--- src/rtl/core_issue.sv ---
// rtl/core_issue.sv - operand-issue stage: forwarding mux, load-use bubbles, output pipeline register
//
// Ports
//   clk, rst                      core clock, asynchronous active-high reset
//   dec_valid / dec_ready         decoded-instruction handshake
//   dec_op, dec_rd, dec_rs1,      decoded ALU op, destination and source indices
//   dec_rs2, dec_imm, dec_use_imm immediate and its select for the b operand
//   dec_wb, dec_load              instruction writes rd / instruction is a load
//   rf_ra, rf_rb                  register file read addresses
//   rf_qa, rf_qb                  register file read data (combinational)
//   alu_q                         ALU result of the instruction held in the output register
//   wb_valid, wb_rd, wb_q         writeback bus
//   ex_valid / ex_ready           output register handshake towards the ALU
//   ex_op, ex_a, ex_b             ALU operation and operands
//   ex_rd, ex_wb, ex_load         destination and flags carried downstream
//   flush                         kills the held instruction, blocks acceptance
//   stall_cnt                     saturating count of stalled cycles
module core_issue #(
    parameter int W   = 16,
    parameter int R   = 16,
    parameter int RW  = $clog2(R),
    parameter int OPW = 3
) (
    input  logic           clk,
    input  logic           rst,
    input  logic           dec_valid,
    output logic           dec_ready,
    input  logic [OPW-1:0] dec_op,
    input  logic [RW-1:0]  dec_rd,
    input  logic [RW-1:0]  dec_rs1,
    input  logic [RW-1:0]  dec_rs2,
    input  logic [W-1:0]   dec_imm,
    input  logic           dec_use_imm,
    input  logic           dec_wb,
    input  logic           dec_load,
    output logic [RW-1:0]  rf_ra,
    output logic [RW-1:0]  rf_rb,
    input  logic [W-1:0]   rf_qa,
    input  logic [W-1:0]   rf_qb,
    input  logic [W-1:0]   alu_q,
    input  logic           wb_valid,
    input  logic [RW-1:0]  wb_rd,
    input  logic [W-1:0]   wb_q,
    output logic           ex_valid,
    input  logic           ex_ready,
    output logic [OPW-1:0] ex_op,
    output logic [W-1:0]   ex_a,
    output logic [W-1:0]   ex_b,
    output logic [RW-1:0]  ex_rd,
    output logic           ex_wb,
    output logic           ex_load,
    input  logic           flush,
    output logic [15:0]    stall_cnt
);

    // Op encoding shared with the ALU: ADD=0, SUB=1, AND=2, OR=3, XOR=4.
    localparam logic [OPW-1:0] ALU_AND = OPW'(2);

    logic         alu_fwd_ok;
    logic         rs1_alu_hit;
    logic         rs2_alu_hit;
    logic         rs1_wb_hit;
    logic         rs2_wb_hit;
    logic         hazard;
    logic         take;
    logic         stall_evt;
    logic [W-1:0] opnd_a;
    logic [W-1:0] opnd_b;

    assign rf_ra = dec_rs1;
    assign rf_rb = dec_rs2;

    // A load's result is not on alu_q, so only non-load writers may forward from the ALU.
    assign alu_fwd_ok  = ex_valid && ex_wb && !ex_load;
    assign rs1_alu_hit = alu_fwd_ok && (ex_rd == dec_rs1);
    assign rs2_alu_hit = alu_fwd_ok && (ex_rd == dec_rs2);
    assign rs1_wb_hit  = wb_valid && (wb_rd == dec_rs1);
    assign rs2_wb_hit  = wb_valid && (wb_rd == dec_rs2);

    // r0 is hardwired to zero and excluded from every match, including hazards.
    assign hazard = ex_valid && ex_load && ex_wb && (ex_rd != '0) &&
                    ((ex_rd == dec_rs1) || (!dec_use_imm && (ex_rd == dec_rs2)));

    assign dec_ready = !flush && !hazard && (!ex_valid || ex_ready);
    assign take      = dec_valid && dec_ready;
    assign stall_evt = dec_valid && !dec_ready && !flush;

    // Forwarding priority: ALU result, then writeback, then register file.
    // alu_q feeds this mux combinationally; this is the stage's critical path.
    always_comb begin
        opnd_a = rf_qa;
        if (dec_rs1 == '0) begin
            opnd_a = '0;
        end else if (rs1_alu_hit) begin
            opnd_a = alu_q;
        end else if (rs1_wb_hit) begin
            opnd_a = wb_q;
        end
    end

    always_comb begin
        opnd_b = rf_qb;
        if (dec_use_imm) begin
            opnd_b = dec_imm;
        end else if (dec_rs2 == '0) begin
            opnd_b = '0;
        end else if (rs2_alu_hit) begin
            opnd_b = alu_q;
        end else if (rs2_wb_hit) begin
            opnd_b = wb_q;
        end
    end

    // Output pipeline register. Data fields only change on a transfer; a bubble
    // or flush just clears ex_valid.
    always_ff @(posedge clk or posedge rst) begin
        if (rst) begin
            ex_valid <= 1'b0;
            ex_op    <= ALU_AND;
            ex_a     <= '0;
            ex_b     <= '0;
            ex_rd    <= '0;
            ex_wb    <= 1'b0;
            ex_load  <= 1'b0;
        end else if (flush) begin
            ex_valid <= 1'b0;
        end else if (take) begin
            ex_valid <= 1'b1;
            ex_op    <= dec_op;
            ex_a     <= opnd_a;
            ex_b     <= opnd_b;
            ex_rd    <= dec_rd;
            ex_wb    <= dec_wb;
            ex_load  <= dec_load;
        end else if (ex_ready) begin
            ex_valid <= 1'b0;
        end
    end

    always_ff @(posedge clk or posedge rst) begin
        if (rst) begin
            stall_cnt <= '0;
        end else if (stall_evt && (stall_cnt != 16'hFFFF)) begin
            stall_cnt <= stall_cnt + 16'd1;
        end
    end

endmodule

--- config.mk ---
export PLATFORM = asap7
export DESIGN_NAME = core_issue
export DESIGN_NICKNAME = d
export VERILOG_FILES = /design/src/rtl/core_issue.sv
export SDC_FILE = /design/constraint.sdc
export NUM_CORES = 1
export LEC_CHECK = 0
export BUFFER_PORTS_ARGS = -buffer_cell BUFx2_ASAP7_75t_R
export CAP_MARGIN = 40
export CORE_MARGIN = 1.2
export CORE_UTILIZATION = 35
export CORNER = BC
export CTS_BUF_LIST = BUFx8_ASAP7_75t_R
export DETAILED_ROUTE_END_ITERATION = 8
export PLACE_DENSITY = 0.59
export SLEW_MARGIN = 20
export SYNTH_ARGS = -nofsm -noshare
export SYNTH_HDL_FRONTEND = slang
export SYNTH_SLANG_ARGS = --single-unit
--- constraint.sdc ---
# times in ps, capacitances in fF
create_clock -name clk -period 310 [get_ports clk]
set_input_delay 31 -clock clk [delete_from_list [all_inputs] [get_ports clk]]
set_output_delay 31 -clock clk [all_outputs]
set_load 1 [all_outputs]
--- asap7_excerpts/config.mk ---
# From asap7/config.mk (excerpt)
# The design's config.mk overrides what is set with ?=.
export DONT_USE_CELLS          = *x1p*_ASAP7* *xp*_ASAP7*
export DONT_USE_CELLS          += SDF* ICG*
export IO_PLACER_H             ?= M4
export IO_PLACER_V             ?= M5
export MIN_ROUTING_LAYER       ?= M2
export MIN_CLK_ROUTING_LAYER   ?= M4
export MAX_ROUTING_LAYER       ?= M7
--- asap7_excerpts/tech.lef ---
# From asap7/lef/asap7_tech_1x_201209.lef (excerpt)
LAYER M1
  TYPE ROUTING ;
  DIRECTION VERTICAL ;
  PITCH 0.036 ;
  WIDTH 0.018 ;
END M1
LAYER M2
  TYPE ROUTING ;
  DIRECTION HORIZONTAL ;
  WIDTH 0.018 ;
  PITCH 0.045 0.036 ;
END M2
LAYER M3
  TYPE ROUTING ;
  DIRECTION VERTICAL ;
  PITCH 0.036 ;
  WIDTH 0.018 ;
END M3
LAYER M4
  TYPE ROUTING ;
  DIRECTION HORIZONTAL ;
  PITCH 0.048 ;
  WIDTH 0.024 ;
END M4
LAYER M5
  TYPE ROUTING ;
  DIRECTION VERTICAL ;
  PITCH 0.048 ;
  WIDTH 0.024 ;
END M5
LAYER M6
  TYPE ROUTING ;
  DIRECTION HORIZONTAL ;
  PITCH 0.064 ;
  WIDTH 0.032 ;
END M6
LAYER M7
  TYPE ROUTING ;
  DIRECTION VERTICAL ;
  PITCH 0.064 ;
  WIDTH 0.032 ;
  TYPE ROUTING ;
  DIRECTION VERTICAL ;
END M7
# From asap7/lef/asap7sc7p5t_28_R_1x_220121a.lef (excerpt)
SITE asap7sc7p5t
  CLASS CORE ;
  SIZE 0.054 BY 0.270 ;
END asap7sc7p5t
--- asap7_excerpts/setRC.tcl ---
# From asap7/setRC.tcl (excerpt)
# Resistance in kohm and capacitance in fF, per um of wire. Final timing uses extracted values instead.
set_layer_rc -layer M2 -resistance 4.62311E-02 -capacitance 1.84542E-01
set_layer_rc -layer M3 -resistance 3.63251E-02 -capacitance 1.53955E-01
set_layer_rc -layer M4 -resistance 2.03083E-02 -capacitance 1.89434E-01
set_layer_rc -layer M5 -resistance 1.93005E-02 -capacitance 1.71593E-01
set_layer_rc -layer M6 -resistance 1.18619E-02 -capacitance 1.76146E-01
set_layer_rc -layer M7 -resistance 1.25311E-02 -capacitance 1.47030E-01
set_wire_rc -signal -resistance 3.23151E-02 -capacitance 1.73323E-01
set_wire_rc -clock -resistance 5.13971E-02 -capacitance 1.44549E-01
--- asap7_excerpts/cells.lib ---
/* An excerpt, not the whole library; the values are those that the flow read. Cells: for some kinds
   of gate, the type with the most instances after synthesis of run 1. Some cells of the worst setup
   path after layout of run 1 are included. Some of that path's arcs have their delay table, with
   only the index points near the path's slews and loads. Further tables are examples, with their
   first few index points only. All files have the units and conditions of the first. Other cells,
   attributes and tables are omitted. */
/* asap7/lib/NLDM/asap7sc7p5t_INVBUF_RVT_FF_nldm_220122.lib.gz */
library (asap7sc7p5t_INVBUF_RVT_FF_nldm_211120) {
  delay_model : table_lookup;
  capacitive_load_unit (1,ff);
  leakage_power_unit : "1pW";
  time_unit : "1ps";
  voltage_unit : "1V";
  nom_temperature : 0;
  nom_voltage : 0.77;
  operating_conditions (PVT_0P77V_0C) {
    process : 1;
    temperature : 0;
    voltage : 0.77;
  }
  cell (BUFx2_ASAP7_75t_R) {
    area : 0.0729;
    leakage_power () {
      value : 86.9786;
    }
    pin (Y) {
      direction : output;
      function : "A";
    }
    pin (A) {
      direction : input;
      capacitance : 0.577042;
    }
  }
  cell (INVx1_ASAP7_75t_R) {
    area : 0.04374;
    leakage_power () {
      value : 32.6162;
    }
    pin (Y) {
      direction : output;
      function : "!A";
    }
    pin (A) {
      direction : input;
      capacitance : 0.683716;
    }
  }
}
/* asap7/lib/NLDM/asap7sc7p5t_OA_RVT_FF_nldm_211120.lib.gz */
library (asap7sc7p5t_OA_RVT_FF_nldm_211120) {
  lu_table_template (delay_template_7x7_x1) {
    variable_1 : input_net_transition;
    variable_2 : total_output_net_capacitance;
  }
  cell (OAI21x1_ASAP7_75t_R) {
    area : 0.11664;
    pin (Y) {
      direction : output;
      function : "(!A1 * !A2) + (!B)";
      timing () {
        related_pin : "A1";
        timing_sense : negative_unate;
        timing_type : combinational;
        cell_rise (delay_template_7x7_x1) {
          index_1 ("10, 20, 40, 80");
          index_2 ("2.88, 5.76, 11.52");
          values ( \
            "14.7337, 22.0504, 36.7651", \
            "17.9575, 25.3339, 39.8842", \
            "23.2044, 31.831, 46.4458", \
            "30.5066, 41.588, 58.9753" \
          );
        }
      }
    }
    pin (A1) {
      direction : input;
      capacitance : 1.23921;
    }
    pin (A2) {
      direction : input;
      capacitance : 1.07892;
    }
    pin (B) {
      direction : input;
      capacitance : 1.37889;
    }
  }
}
/* asap7/lib/NLDM/asap7sc7p5t_SIMPLE_RVT_FF_nldm_211120.lib.gz */
library (asap7sc7p5t_SIMPLE_RVT_FF_nldm_250407) {
  lu_table_template (delay_template_7x7) {
    variable_1 : input_net_transition;
    variable_2 : total_output_net_capacitance;
  }
  cell (OR3x1_ASAP7_75t_R) {
    area : 0.08748;
    cell_leakage_power : 72.8067;
    leakage_power () {
      value : 72.8067;
    }
    pin (Y) {
      direction : output;
      function : "(A) + (B) + (C)";
    }
    pin (A) {
      direction : input;
      capacitance : 0.653695;
    }
    pin (B) {
      direction : input;
      capacitance : 0.613187;
    }
    pin (C) {
      direction : input;
      capacitance : 0.646268;
    }
  }
  cell (OR4x1_ASAP7_75t_R) {
    area : 0.10206;
    pin (Y) {
      direction : output;
      function : "(A) + (B) + (C) + (D)";
      timing () {
        related_pin : "D";
        timing_sense : positive_unate;
        timing_type : combinational;
        cell_fall (delay_template_7x7) {
          index_1 ("20, 40");
          index_2 ("2.88, 5.76, 11.52");
          values ( \
            "35.3639, 43.2724, 57.4055", \
            "37.8695, 45.8455, 59.9948" \
          );
        }
      }
    }
    pin (A) {
      direction : input;
      capacitance : 0.65693;
    }
    pin (B) {
      direction : input;
      capacitance : 0.613645;
    }
    pin (C) {
      direction : input;
      capacitance : 0.612334;
    }
    pin (D) {
      direction : input;
      capacitance : 0.630443;
    }
  }
  cell (OR5x1_ASAP7_75t_R) {
    area : 0.11664;
    pin (Y) {
      direction : output;
      function : "(A) + (B) + (C) + (D) + (E)";
      timing () {
        related_pin : "E";
        timing_sense : positive_unate;
        timing_type : combinational;
        cell_rise (delay_template_7x7) {
          index_1 ("20, 40, 80");
          index_2 ("0.72, 1.44");
          values ( \
            "19.248, 21.5725", \
            "23.8881, 26.2391", \
            "29.9778, 32.4129" \
          );
        }
      }
    }
    pin (A) {
      direction : input;
      capacitance : 0.56734;
    }
    pin (B) {
      direction : input;
      capacitance : 0.522478;
    }
    pin (C) {
      direction : input;
      capacitance : 0.520474;
    }
    pin (D) {
      direction : input;
      capacitance : 0.52088;
    }
    pin (E) {
      direction : input;
      capacitance : 0.561649;
    }
  }
  cell (XNOR2x2_ASAP7_75t_R) {
    area : 0.16038;
    pin (Y) {
      direction : output;
      function : "(A * B) + (!A * !B)";
      timing () {
        related_pin : "B";
        timing_sense : non_unate;
        timing_type : combinational;
        cell_rise (delay_template_7x7) {
          index_1 ("10, 20");
          index_2 ("1.44, 2.88");
          values ( \
            "21.748, 24.0141", \
            "24.3823, 26.647" \
          );
        }
      }
    }
    pin (A) {
      direction : input;
      capacitance : 1.08224;
    }
    pin (B) {
      direction : input;
      capacitance : 1.01434;
    }
  }
}
/* asap7/lib/NLDM/asap7sc7p5t_SEQ_RVT_FF_nldm_220123.lib */
library (asap7sc7p5t_SEQ_RVT_FF_nldm_220123) {
  lu_table_template (delay_template_7x7) {
    variable_1 : input_net_transition;
    variable_2 : total_output_net_capacitance;
  }
  power_lut_template (passive_power_template_7x1) {
    variable_1 : input_transition_time;
  }
  cell (DFFASRHQNx1_ASAP7_75t_R) {
    area : 0.37908;
    leakage_power () {
      value : 190.671;
    }
    pin (QN) {
      direction : output;
      function : "IQN";
      timing () {
        related_pin : "CLK";
        timing_sense : non_unate;
        timing_type : rising_edge;
        cell_fall (delay_template_7x7) {
          index_1 ("10, 20");
          index_2 ("2.88, 5.76, 11.52");
          values ( \
            "48.2945, 57.9249, 73.4601", \
            "51.0991, 60.73, 76.2625" \
          );
        }
      }
    }
    pin (CLK) {
      direction : input;
      capacitance : 0.503152;
      internal_power () {
        when : "(!D * !RESETN * !SETN * !QN)";
        rise_power (passive_power_template_7x1) {
          index_1 ("5, 10");
          values ( \
            "0.3345, 0.32966" \
          );
        }
      }
    }
    pin (D) {
      direction : input;
      capacitance : 0.623429;
    }
    pin (RESETN) {
      direction : input;
      capacitance : 0.802909;
    }
    pin (SETN) {
      direction : input;
      capacitance : 1.16446;
    }
    ff (IQN,IQNN) {
      clear : "!SETN";
      clocked_on : "CLK";
      next_state : "!D";
      preset : "!RESETN";
    }
  }
}
=== After elaboration in Yosys (flattened, before gate mapping) ===
Cells that the tools add are included.

* Register bits: 58
* Latch bits: 0
* Bits in writable memories: 0
* ROM bits: 0
* Output and inout port bits: 67
* Logic and storage cells: 55
* Memories: 0

* Add/sub/neg operators: 1
* $mul: 0
* Div/mod/pow operators: 0
* Order comparisons: 0
* Equality and inequality tests: 5
* Shifts and indexed selects: 0
* Multiplexer cells: 10
* Bitwise operators: 1
* Reduce and logical (&&, ||, !) cells: 30

{| class="wikitable"
|+ Operator list
! operator !! number
|-
| $mux 16 || 7
|-
| $logic_and 1x1->1 || 17
|-
| $add 16x1->16 const B || 1
|-
| $eq 4x4->1 || 4
|-
| $ne 16x16->1 const B || 1
|-
| $logic_not 4->1 || 2
|-
| $logic_not 1->1 || 6
|-
| $reduce_bool 4->1 || 1
|-
| $mux 1 || 3
|-
| $reduce_bool 3->1 || 1
|-
| $logic_or 1x1->1 || 2
|-
| $reduce_and 2->1 || 1
|-
| $not 1->1 || 1
|}

=== Depth between registers and ports, before layout ===
Gate-level depths: netlist of run 1.

* Depth in word-level cells: 11
* Gate-level depth with buffers: 7

=== Worst setup path before layout of run 1 ===
No wires, ideal clock.

* Path kind: flip-flop to flip-flop
* From: register stall_cnt[0]
* To: register stall_cnt[5]
* Library setup time: 14.7 ps
* Arrival time: 216.3 ps
* Path slack: 79.0 ps
* Stages on the path, launching flop included: 7
* Path buffers: 1
* Period minus slack after synthesis: 231.0 ps
* Cell sequence: DFFASRHQNx1 -> OR5x2 -> OR4x1 -> OAI21x1 -> BUFx2 -> OR3x1 -> XNOR2x2

* Longest elaborated chain between the ends: 2

{| class="wikitable"
|+ RTL lines
! element !! line !! RTL
|-
| start: declaration || 53 || <nowiki>output logic [15:0] stall_cnt</nowiki>
|-
| start signal: assignment || 144 || <nowiki>stall_cnt <= stall_cnt + 16'd1;</nowiki>
|-
| branches (longest 2 deep; another with $add 16x1->16) || -- ||
|}

Parallel ways; which one is timed is not known.
A chain may end at the register's enable or synchronous reset.

=== Final worst setup path of run 1 ===
* From: register stall_cnt[0]
* To: register stall_cnt[7]

Same word-level chain as after synthesis.

=== The excerpt's cells in the synthesized netlist of run 1 ===
{| class="wikitable"
|+ Instances and area
! library cell !! number !! total area (µm²)
|-
| INVx1 || 62 || 2.712
|-
| DFFASRHQNx1 || 58 || 21.987
|-
| OR3x1 || 35 || 3.062
|-
| BUFx2 || 34 || 2.479
|-
| XNOR2x2 || 12 || 1.925
|-
| OR4x1 || 9 || 0.919
|-
| OR5x1 || 5 || 0.583
|-
| OAI21x1 || 3 || 0.350
|-
| other types (25) || 203 || 24.159
|-
| all cells || 421 || 58.174
|}

=== Worst setup path after layout of run 1, arc by arc ===
Loads are pin plus wire capacitance. Wire resistance can move a delay away from a plain table lookup.

* Path kind: flip-flop to flip-flop
* Clock arrival at the launching flip-flop: 39.9 ps

{| class="wikitable"
|+ Arc by arc
! library cell !! pins !! edges !! wire delay to the input (ps) !! input transition (ps) !! output load (fF) !! cell delay (ps)
|-
| DFFASRHQNx1 || CLK to QN || rise to fall || 0.0 || 11.5 || 5.13 || 56.0
|-
| OR5x2 || A to Y || fall to fall || 0.1 || 39.4 || 6.21 || 50.4
|-
| OR4x1 || D to Y || fall to fall || 1.2 || 28.1 || 3.27 || 37.4
|-
| OAI21x1 || A1 to Y || fall to rise || 0.2 || 23.4 || 11.47 || 39.8
|-
| OR5x1 || E to Y || rise to rise || 2.0 || 75.2 || 1.08 || 30.4
|-
| XNOR2x2 || B to Y || rise to rise || 0.1 || 11.3 || 0.70 || 20.9
|}

* Arrival time: 278.6 ps
* Data required time: 337.3 ps
* Path slack: 58.7 ps

==> results.cfg, run 1 <==
[timing]
clock.fmax_mhz = 3980
report.final.slew_viol_count = 0
finalSetupViolCount = 0
rsz0062_at_grt = false
tightestPinTransition_ps = 153
hold_viol = 0
tns_ps = 0
period_share = 0.811
post-route-min-period_ps = 251
fin_skew_ps = 2.23
relSlewSlack = 0.521

[logic_synthesis]
synth.distinct_cells = 33
ys_seq_elements = 58
synthCells = 421
postSynth.asyncResetShare = 1.00
synth_area_per_cell_um2 = 0.138
yosys_warnings = 1
synth_seq_area_share = 0.378
synth.cell_area_um2 = 58.2
synth_ff_type = DFFASRHQNx1

[detailed_routing]
wl_mm = 1.68
routedWlPerCell_um = 2.30
route.m4.wl_um = 217
drt_iter0_markers = 117
num_vias = 4925
drc_errors = 0
first_pass_iters = 4
drt-m2-wl_um = 624
m3WireLength_um = 763
ant_nets = 0
via_per_inst = 6.75

[floorplanning]
pin_count = 175
initial_core_util = 0.358
dieArea_um2 = 234
num_rows = 47
core-area_um2 = 162
die_x_um = 15.3
fp.dieH_um = 15.3

[setup_path]
end_kind = flop
crit_path_start_kind = flop
crit_arrival_ps = 279
path_max_fanout = 15
path_class = reg -> reg
crit_required_ps = 337

[placement]
gp_congestion = 0.582
dpl.hpwl_mm = 1.33
portBuffers = 174
placedCellCount = 715
place_area_um2 = 73.8

[layout]
area_growth_syn_to_layout_pct = 30.1
drive_gt1_frac = 0.480
final_area_um2 = 75.7
final_cell_count_no_fill = 730
fin_util = 0.466
antennaDiodeCount = 0
nets = 740

[global_routing]
grt_usage = 0.0859
grt_pass1_vias = 4890
grt.overflow.total = 0
grt_pass1_wl_mm = 2.49
grt_max_degree = 43

[flow_run]
maxCapViolCount = 0

[hold_path]
hold_path.class = in -> reg

[clock_network]
holdBufCountCts = 0
cts_setup_buffers = 0
cts_max_level = 3
clk_pin_slew_ps = 11
clock-sinks = 58
ctsResizeCount = 0
clk_latency_ps = 40
numCtsBuffers = 9
cts-root-buf = BUFx8
cts_buffer_depth = 2
tritoncts = built

[power_and_ir_drop]
power_leakage_nw = 38.6
vdd_drop_max_mv = 3.50
powerDensity_mw_per_mm2 = 11700

[outcome]
status = finished clean
metal layers:
metal / global-route usage / vias to the layer above / part of all wire
M7: 0 / - / 0
M5: 0.0240 / 0 / 0.042
M6: 0 / 0 / 0
M1: - / 1853 / -
M3: 0.168 / 359 / 0.46
M4: 0.0470 / 94 / 0.13
M2: 0.183 / 2619 / 0.37
cell type report:
type,instances,area (um2)
Timing Repair Buffer,180,13.2
Inverter,62,2.73
Sequential cell,58,22.0
Clock inverter,6,0.335
Tap cell,94,2.74
Clock buffer,9,1.57
Fill cell,919,86.7
Multi-Input combinational cell,263,30.6
Tie cell,58,2.54
report_power, final:
| part | total [mW] | internal, mW | switching, mW |
|---|---|---|---|
| clock network | 0.249 | 0.137 | 0.112 |
| registers | 0.322 | 0.293 | 0.0284 |
| logic | 0.315 | 0.169 | 0.146 |
cell usage after synthesis, drive strengths merged (12+ instances only):
cell,number,area share
DFFASRHQN,58,0.38
AO222,16,0.048
OA22,16,0.040
OR3,35,0.053
AO32,16,0.032
XOR2,12,0.035
BUF,37,0.049
OA211,16,0.032
AO22,16,0.036
AND3,19,0.029
AO21,17,0.026
XNOR2,19,0.054
INV,62,0.047
OR2,18,0.027
AND2,20,0.030
critical path: stages (launching register included):
cell and delay (ps):
DFFASRHQNx1 56, OR5x2 50, OR4x1 37, OAI21x1 40
OR5x1 30, XNOR2x2 21
kinds of logic (layout without fill, tap and decap cells):
kind of cell              after synthesis  count (layout)  synth area share
other                                   1              58          0.000752
DFF                                    58              58             0.378
xor gates and xnor gates               31              31            0.0892
and+or+nand+nor                       120             120             0.191
AOI/OAI and AO/OA                     112             112             0.245
buffers and inverters                  99             257            0.0957
path summary, 6_finish.rpt:
| path | from | end | slack [ps] | cells past startpoint |
|---|---|---|---|---|
| worst max-delay path | stall_cnt[0]$_DFFE_PP0P_ | stall_cnt[7]$_DFFE_PP0P_ | 59 | 5 |
| worst min-delay path | flush | ex_valid$_DFFE_PP0P_ | 15 | 3 |
| worst max register to register | stall_cnt[0]$_DFFE_PP0P_ | stall_cnt[7]$_DFFE_PP0P_ | 59 | 5 |
| worst min register to register | stall_cnt[15]$_DFFE_PP0P_ | stall_cnt[15]$_DFFE_PP0P_ | 41 | 1 |
| max in group asynchronous | rst | ex_rd[1]$_DFFE_PP0P_ | 208 | 3 |
| min in group asynchronous | rst | ex_b[5]$_DFFE_PP0P_ | 28 | 2 |
state kept, by name (all words and copies together) (netlist names):
register   count
ex_load        1
ex_rd          4
ex_wb          1
ex_valid       1
ex_a          16
ex_op          3
stall_cnt     16
ex_b          16
stage by stage:
step | worst slack, ps | power (mW) | hold WS (ps)
2_1_floorplan | 79.0 | 0.534 | 38.0
3_3_place_gp | 65.5 | 0.640 | 39.8
3_5_place_dp | 63.8 | 0.644 | 40.8
4_1_cts | 58.4 | 0.892 | 13.5
5_1_grt | 51.3 | 0.918 | 14.1
6_report | 58.7 | 0.886 | 15.4
cells in the final DEF (no fill, tap or decap), types with 12 or more instances in the layout:
| master | instances |
|---|---|
| AND2x2 | 20 |
| AND3x1 | 19 |
| AO21x1 | 17 |
| AO222x2 | 16 |
| AO22x1 | 16 |
| AO32x1 | 16 |
| BUFx2 | 174 |
| DFFASRHQNx1 | 58 |
| INVx1 | 64 |
| OA211x2 | 16 |
| OA22x2 | 16 |
| OR2x2 | 18 |
| OR3x1 | 35 |
| TIEHIx1 | 58 |
| XNOR2x2 | 12 |
Power figures use the tool's default switching activity.
==> inputs of run 2 (changes only) <==
clock period = 251 ps   (was 310 ps; I/O delays follow)
==> run 2 against run 1 <==
  * Worst setup slack got worse by 51 ps
  * Core utilization increased by 0.53 points
  * First-iteration DRC count increased by 72%
  * Sequential share of layout area decreased by 0.33 points
  * Sequential power increased by 22%
  * Non-clock buffer count increased by 5
  * Maximum frequency increased by 3.2%
  * Combinational power increased by 26%
  * Via count increased by 2.6%
  * Register-to-register slack got worse by 51 ps
==> results.cfg, run 2 (synthesis gave the netlist of run 1 again) <==
[detailed_routing]
route.m4.wl_um = 227
wl_mm = 1.68
drc_errors = 0
via_per_inst = 6.86
drt-m2-wl_um = 600
ant_nets = 0
drt_iter0_markers = 201
routedWlPerCell_um = 2.28
first_pass_iters = 6
m3WireLength_um = 756
num_vias = 5052

[layout]
seq_area_um2 = 22.0
drive_gt1_frac = 0.488
fillCellCount = 898
area_growth_syn_to_layout_pct = 31.6
nets = 745
top_regs = ex_a x16, ex_b x16, stall_cnt x16
final_common_cell = BUFx2
antennaDiodeCount = 0
final_area_um2 = 76.5
fin_util = 0.471
multi_input_area_um2 = 30.6
final_cell_mix = 174 x BUFx2, 62 x INVx1, 58 x DFFASRHQNx1, 58 x TIEHIx1, 35 x OR3x1

[timing]
report.final.slew_viol_count = 0
rsz0062_at_grt = false
post-route-min-period_ps = 243
finalSetupViolCount = 0
clock.fmax_mhz = 4110
relSlewSlack = 0.572
hold_viol = 0
fin_ws_ps = 7.61
tns_ps = 0
tightestPinTransition_ps = 137
fin_skew_ps = 2.40
period_share = 0.970

[power_and_ir_drop]
power_leakage_nw = 39.4
vdd_drop_max_mv = 3.63
powerDensity_mw_per_mm2 = 15000

[clock_network]
clk_latency_ps = 40
cts_max_level = 3
clk_pin_slew_ps = 11
cts_setup_buffers = 0
tritoncts = built
holdBufCountCts = 0
numCtsBuffers = 9
clock-sinks = 58
cts_buffer_depth = 2
ctsResizeCount = 0
cts-root-buf = BUFx8

[setup_path]
cp_slowest_stage_delay_ps = 49
worstPathBufferInverterCount = 0
crit_arrival_ps = 270
r2r_cells = 5
crit_path_start_kind = flop
end_kind = flop
crit_required_ps = 278
slowest_stage = OR5x2
path_class = reg -> reg
worstPathCellList = OR5x2, OR4x1, OAI21x1, OR5x1, XNOR2x2
crit_family = simple AND/OR/NAND/NOR gates
path_max_fanout = 15
path_depth = 5

[placement]
dpl.hpwl_mm = 1.34
post-place-ws_ps = 12.3
gp_congestion = 0.598
place_area_um2 = 74.2
portBuffers = 174

[global_routing]
grt.overflow.total = 0
grt_max_degree = 33
grt_pass1_vias = 4879
grt_usage = 0.0880
grt_pass1_wl_mm = 2.53

[outcome]
status = finished clean

[floorplanning]
core-area_um2 = 162
num_rows = 47
fp.dieH_um = 15.3
dieArea_um2 = 234
initial_core_util = 0.358
die_x_um = 15.3
pin_count = 175

[hold_path]
hold_path.class = in -> async

[flow_run]
maxCapViolCount = 0
[run 2: changes by cell type in the layout (fill, tap and decap cells not counted), sizes merged]
cell,before,now
BUF,189,196
INV,68,67
[run 2: worst paths after layout]
check,startpoint,endpoint,slack (ps)
worst min-delay path,rst,stall_cnt[4]$_DFFE_PP0P_,1
max in group asynchronous,rst,ex_a[11]$_DFFE_PP0P_,184
worst max register to register,stall_cnt[1]$_DFFE_PP0P_,stall_cnt[14]$_DFFE_PP0P_,8
worst min register to register,stall_cnt[15]$_DFFE_PP0P_,stall_cnt[15]$_DFFE_PP0P_,40
worst max-delay path,stall_cnt[1]$_DFFE_PP0P_,stall_cnt[14]$_DFFE_PP0P_,8
min in group clk,flush,ex_valid$_DFFE_PP0P_,8
[run 2: metrics by stage]
| step | power [mW] | cells | hold WS, ps |
|---|---|---|---|
| global placement | 0.796 | 719 | 39.6 |
| CTS | 1.15 | 735 | 2.95 |
| detailed placement | 0.799 | 719 | 39.9 |
| global route | 1.19 | 736 | 0.985 |
| finish | 1.14 | 736 | 1.44 |
| floorplan | 0.659 | 478 | 36.0 |
[run 2: layout make-up]
| type | instances | share of cell area |
|---|---|---|
| Multi-Input combinational cell | 263 | 0.399 |
| Clock inverter | 5 | 0.00457 |
| Timing Repair Buffer | 185 | 0.179 |
| Sequential cell | 58 | 0.287 |
| Tie cell | 58 | 0.0331 |
| Clock buffer | 11 | 0.0251 |
| Inverter | 62 | 0.0356 |
| Tap cell | 94 | 0.0358 |
[run 2: power breakdown]
group / internal [mW] / switching (mW)
registers: 0.362 / 0.0322
logic: 0.214 / 0.183
clock network: 0.206 / 0.147
[run 2: per-layer routing]
metal,part of all wire,global-route usage
M2,0.36,0.190
M3,0.45,0.164
M4,0.14,0.0423
M5,0.055,0.0378
M6,0,0
M7,0,0
==> inputs of run 3 (changes only) <==
ABC_CLOCK_PERIOD_IN_PS = 251   (was not set)
CELL_PAD_IN_SITES_DETAIL_PLACEMENT = 0   (was not set)
CELL_PAD_IN_SITES_GLOBAL_PLACEMENT = 1   (was not set)
GPL_TIMING_DRIVEN = 1   (was not set)
PLACE_DENSITY = 0.73   (was 0.59)
==> run 3 against run 2 <==
  * Global-route usage is essentially flat
  * Non-clock buffer count is the same
  * Core utilization shrank 0.12 points
  * Die area is the same
  * Clock-buffer cell count is the same
  * Maximum frequency shrank 0.40%
  * Total power shrank 1.6%
  * Via count grew 0.79%
  * Critical path depth is the same
  * Clock power shrank 5%
  * Register-to-register slack is essentially flat
  * Sequential share of layout area grew 0.071 points
==> results.cfg, run 3 (synthesis gave the netlist of run 1 again) <==
[setup_path]
crit_required_ps = 277
slowest_stage = DFFASRHQNx1
path_class = reg -> reg
r2r_cells = 5
cp_slowest_stage_delay_ps = 49
r2r-start = stall_cnt[1]$_DFFE_PP0P_
ff2ff_setup_slack_ps = 7
path_max_fanout = 15
worstPathCellList = OR5x2, OR4x1, OAI21x1, OR5x1, XNOR2x2
end_kind = flop
crit_arrival_ps = 270
crit_path_start_kind = flop
r2r_end = stall_cnt[7]$_DFFE_PP0P_

[layout]
top_regs = ex_a x16, ex_b x16, stall_cnt x16
antennaDiodeCount = 0
final_common_cell = BUFx2
nets = 745
area_growth_syn_to_layout_pct = 31.3
final_area_um2 = 76.4
drive_gt1_frac = 0.488
final_cell_mix = 174 x BUFx2, 61 x INVx1, 58 x DFFASRHQNx1, 58 x TIEHIx1, 35 x OR3x1

[timing]
finalSetupViolCount = 0
hold_viol = 0
period_share = 0.974
post-route-min-period_ps = 244
clock.fmax_mhz = 4090
fin_ws_ps = 6.64
tns_ps = 0
fin_skew_ps = 2.55
report.final.slew_viol_count = 0
tightestPinTransition_ps = 131
rsz0062_at_grt = false
relSlewSlack = 0.590

[clock_network]
tritoncts = built
cts-root-buf = BUFx8
clock-sinks = 58
clk_pin_slew_ps = 11
clk_latency_ps = 40
numCtsBuffers = 9
cts_max_level = 3
cts_buffer_depth = 2

[floorplanning]
dieArea_um2 = 234
initial_core_util = 0.358
die_x_um = 15.3
fp.dieH_um = 15.3
pin_count = 175
num_rows = 47
core-area_um2 = 162

[flow_run]
maxCapViolCount = 0

[global_routing]
grt_pass1_wl_mm = 2.55
grt_usage = 0.0876
grt_pass1_vias = 4958
grt_max_degree = 32
grt.overflow.total = 0

[placement]
post-place-ws_ps = 10.4
portBuffers = 174
dpl.hpwl_mm = 1.36
gp_congestion = 0.603
place_area_um2 = 74.1

[detailed_routing]
highest_layer = M5
route.m4.wl_um = 240
ant_nets = 0
drt-m2-wl_um = 609
via_per_inst = 6.94
routedWlPerCell_um = 2.29
drt_iter0_markers = 125
num_vias = 5092
first_pass_iters = 4
wl_mm = 1.68
drc_errors = 0
m3WireLength_um = 744

[outcome]
status = finished clean

[hold_path]
hold_path.class = in -> async

[power_and_ir_drop]
vdd_drop_max_mv = 3.43
power_leakage_nw = 39.2
powerDensity_mw_per_mm2 = 14800
==> run 3: report_power, final <==
group / leakage [nW] / switching [mW] / total [mW] / internal, mW
registers: 6.68 / 0.0322 / 0.394 / 0.362
clock network: 1.79 / 0.133 / 0.334 / 0.201
logic: 30.8 / 0.184 / 0.398 / 0.214
==> run 3: what timing repair did <==
item / in CTS / in global routing
hold buffers: 0 / 0
setup endpoints to repair: 0 / 1
setup buffers: 0 / 1
resized for setup: 0 / 1
==> run 3: per-stage QoR <==
step                      instances  hold WS (ps)  utilization  power, mW
after floorplan                 478          36.0            -      0.659
after global placement          719          39.8        0.456      0.796
after detailed placement        719          39.8        0.456      0.799
after CTS                       733          6.09        0.469       1.13
after global routing            734          6.94        0.470       1.17
final                           734          6.40        0.470       1.13
==> run 3: final cells by class <==
class | instances | area [um2]
Clock buffer | 11 | 1.92
Clock inverter | 3 | 0.190
Fill cell | 922 | 86.1
Inverter | 62 | 2.73
Multi-Input combinational cell | 263 | 30.6
Sequential cell | 58 | 22.0
Tap cell | 94 | 2.74
Tie cell | 58 | 2.54
Timing Repair Buffer | 185 | 13.7
==> run 3: worst max-delay path by stage <==
stage / end / start / slack (ps)
after CTS: dec_ready / ex_rd[2]$_DFFE_PP0P_ / 4
final: stall_cnt[7]$_DFFE_PP0P_ / stall_cnt[1]$_DFFE_PP0P_ / 7
after global placement: stall_cnt[7]$_DFFE_PP0P_ / stall_cnt[1]$_DFFE_PP0P_ / 16
after detailed placement: stall_cnt[14]$_DFFE_PP0P_ / stall_cnt[1]$_DFFE_PP0P_ / 10
after global routing: dec_ready / ex_rd[2]$_DFFE_PP0P_ / 0.2
after floorplan: stall_cnt[5]$_DFFE_PP0P_ / stall_cnt[0]$_DFFE_PP0P_ / 20
==> run 3: layer usage <==
metal	GRT usage	vias up
M6	0	0
M5	0.0286	0
M4	0.0499	82
M1	-	1861
M7	0	-
M3	0.162	385
M2	0.191	2764
==> run 3: worst max-delay path: cells and delay by family (launching register included) <==
kind	cells	cell delay, ps
AOI/OAI and AO/OA	1	40
xor gates and xnor gates	1	21
DFF	1	49
and+or+nand+nor	3	117
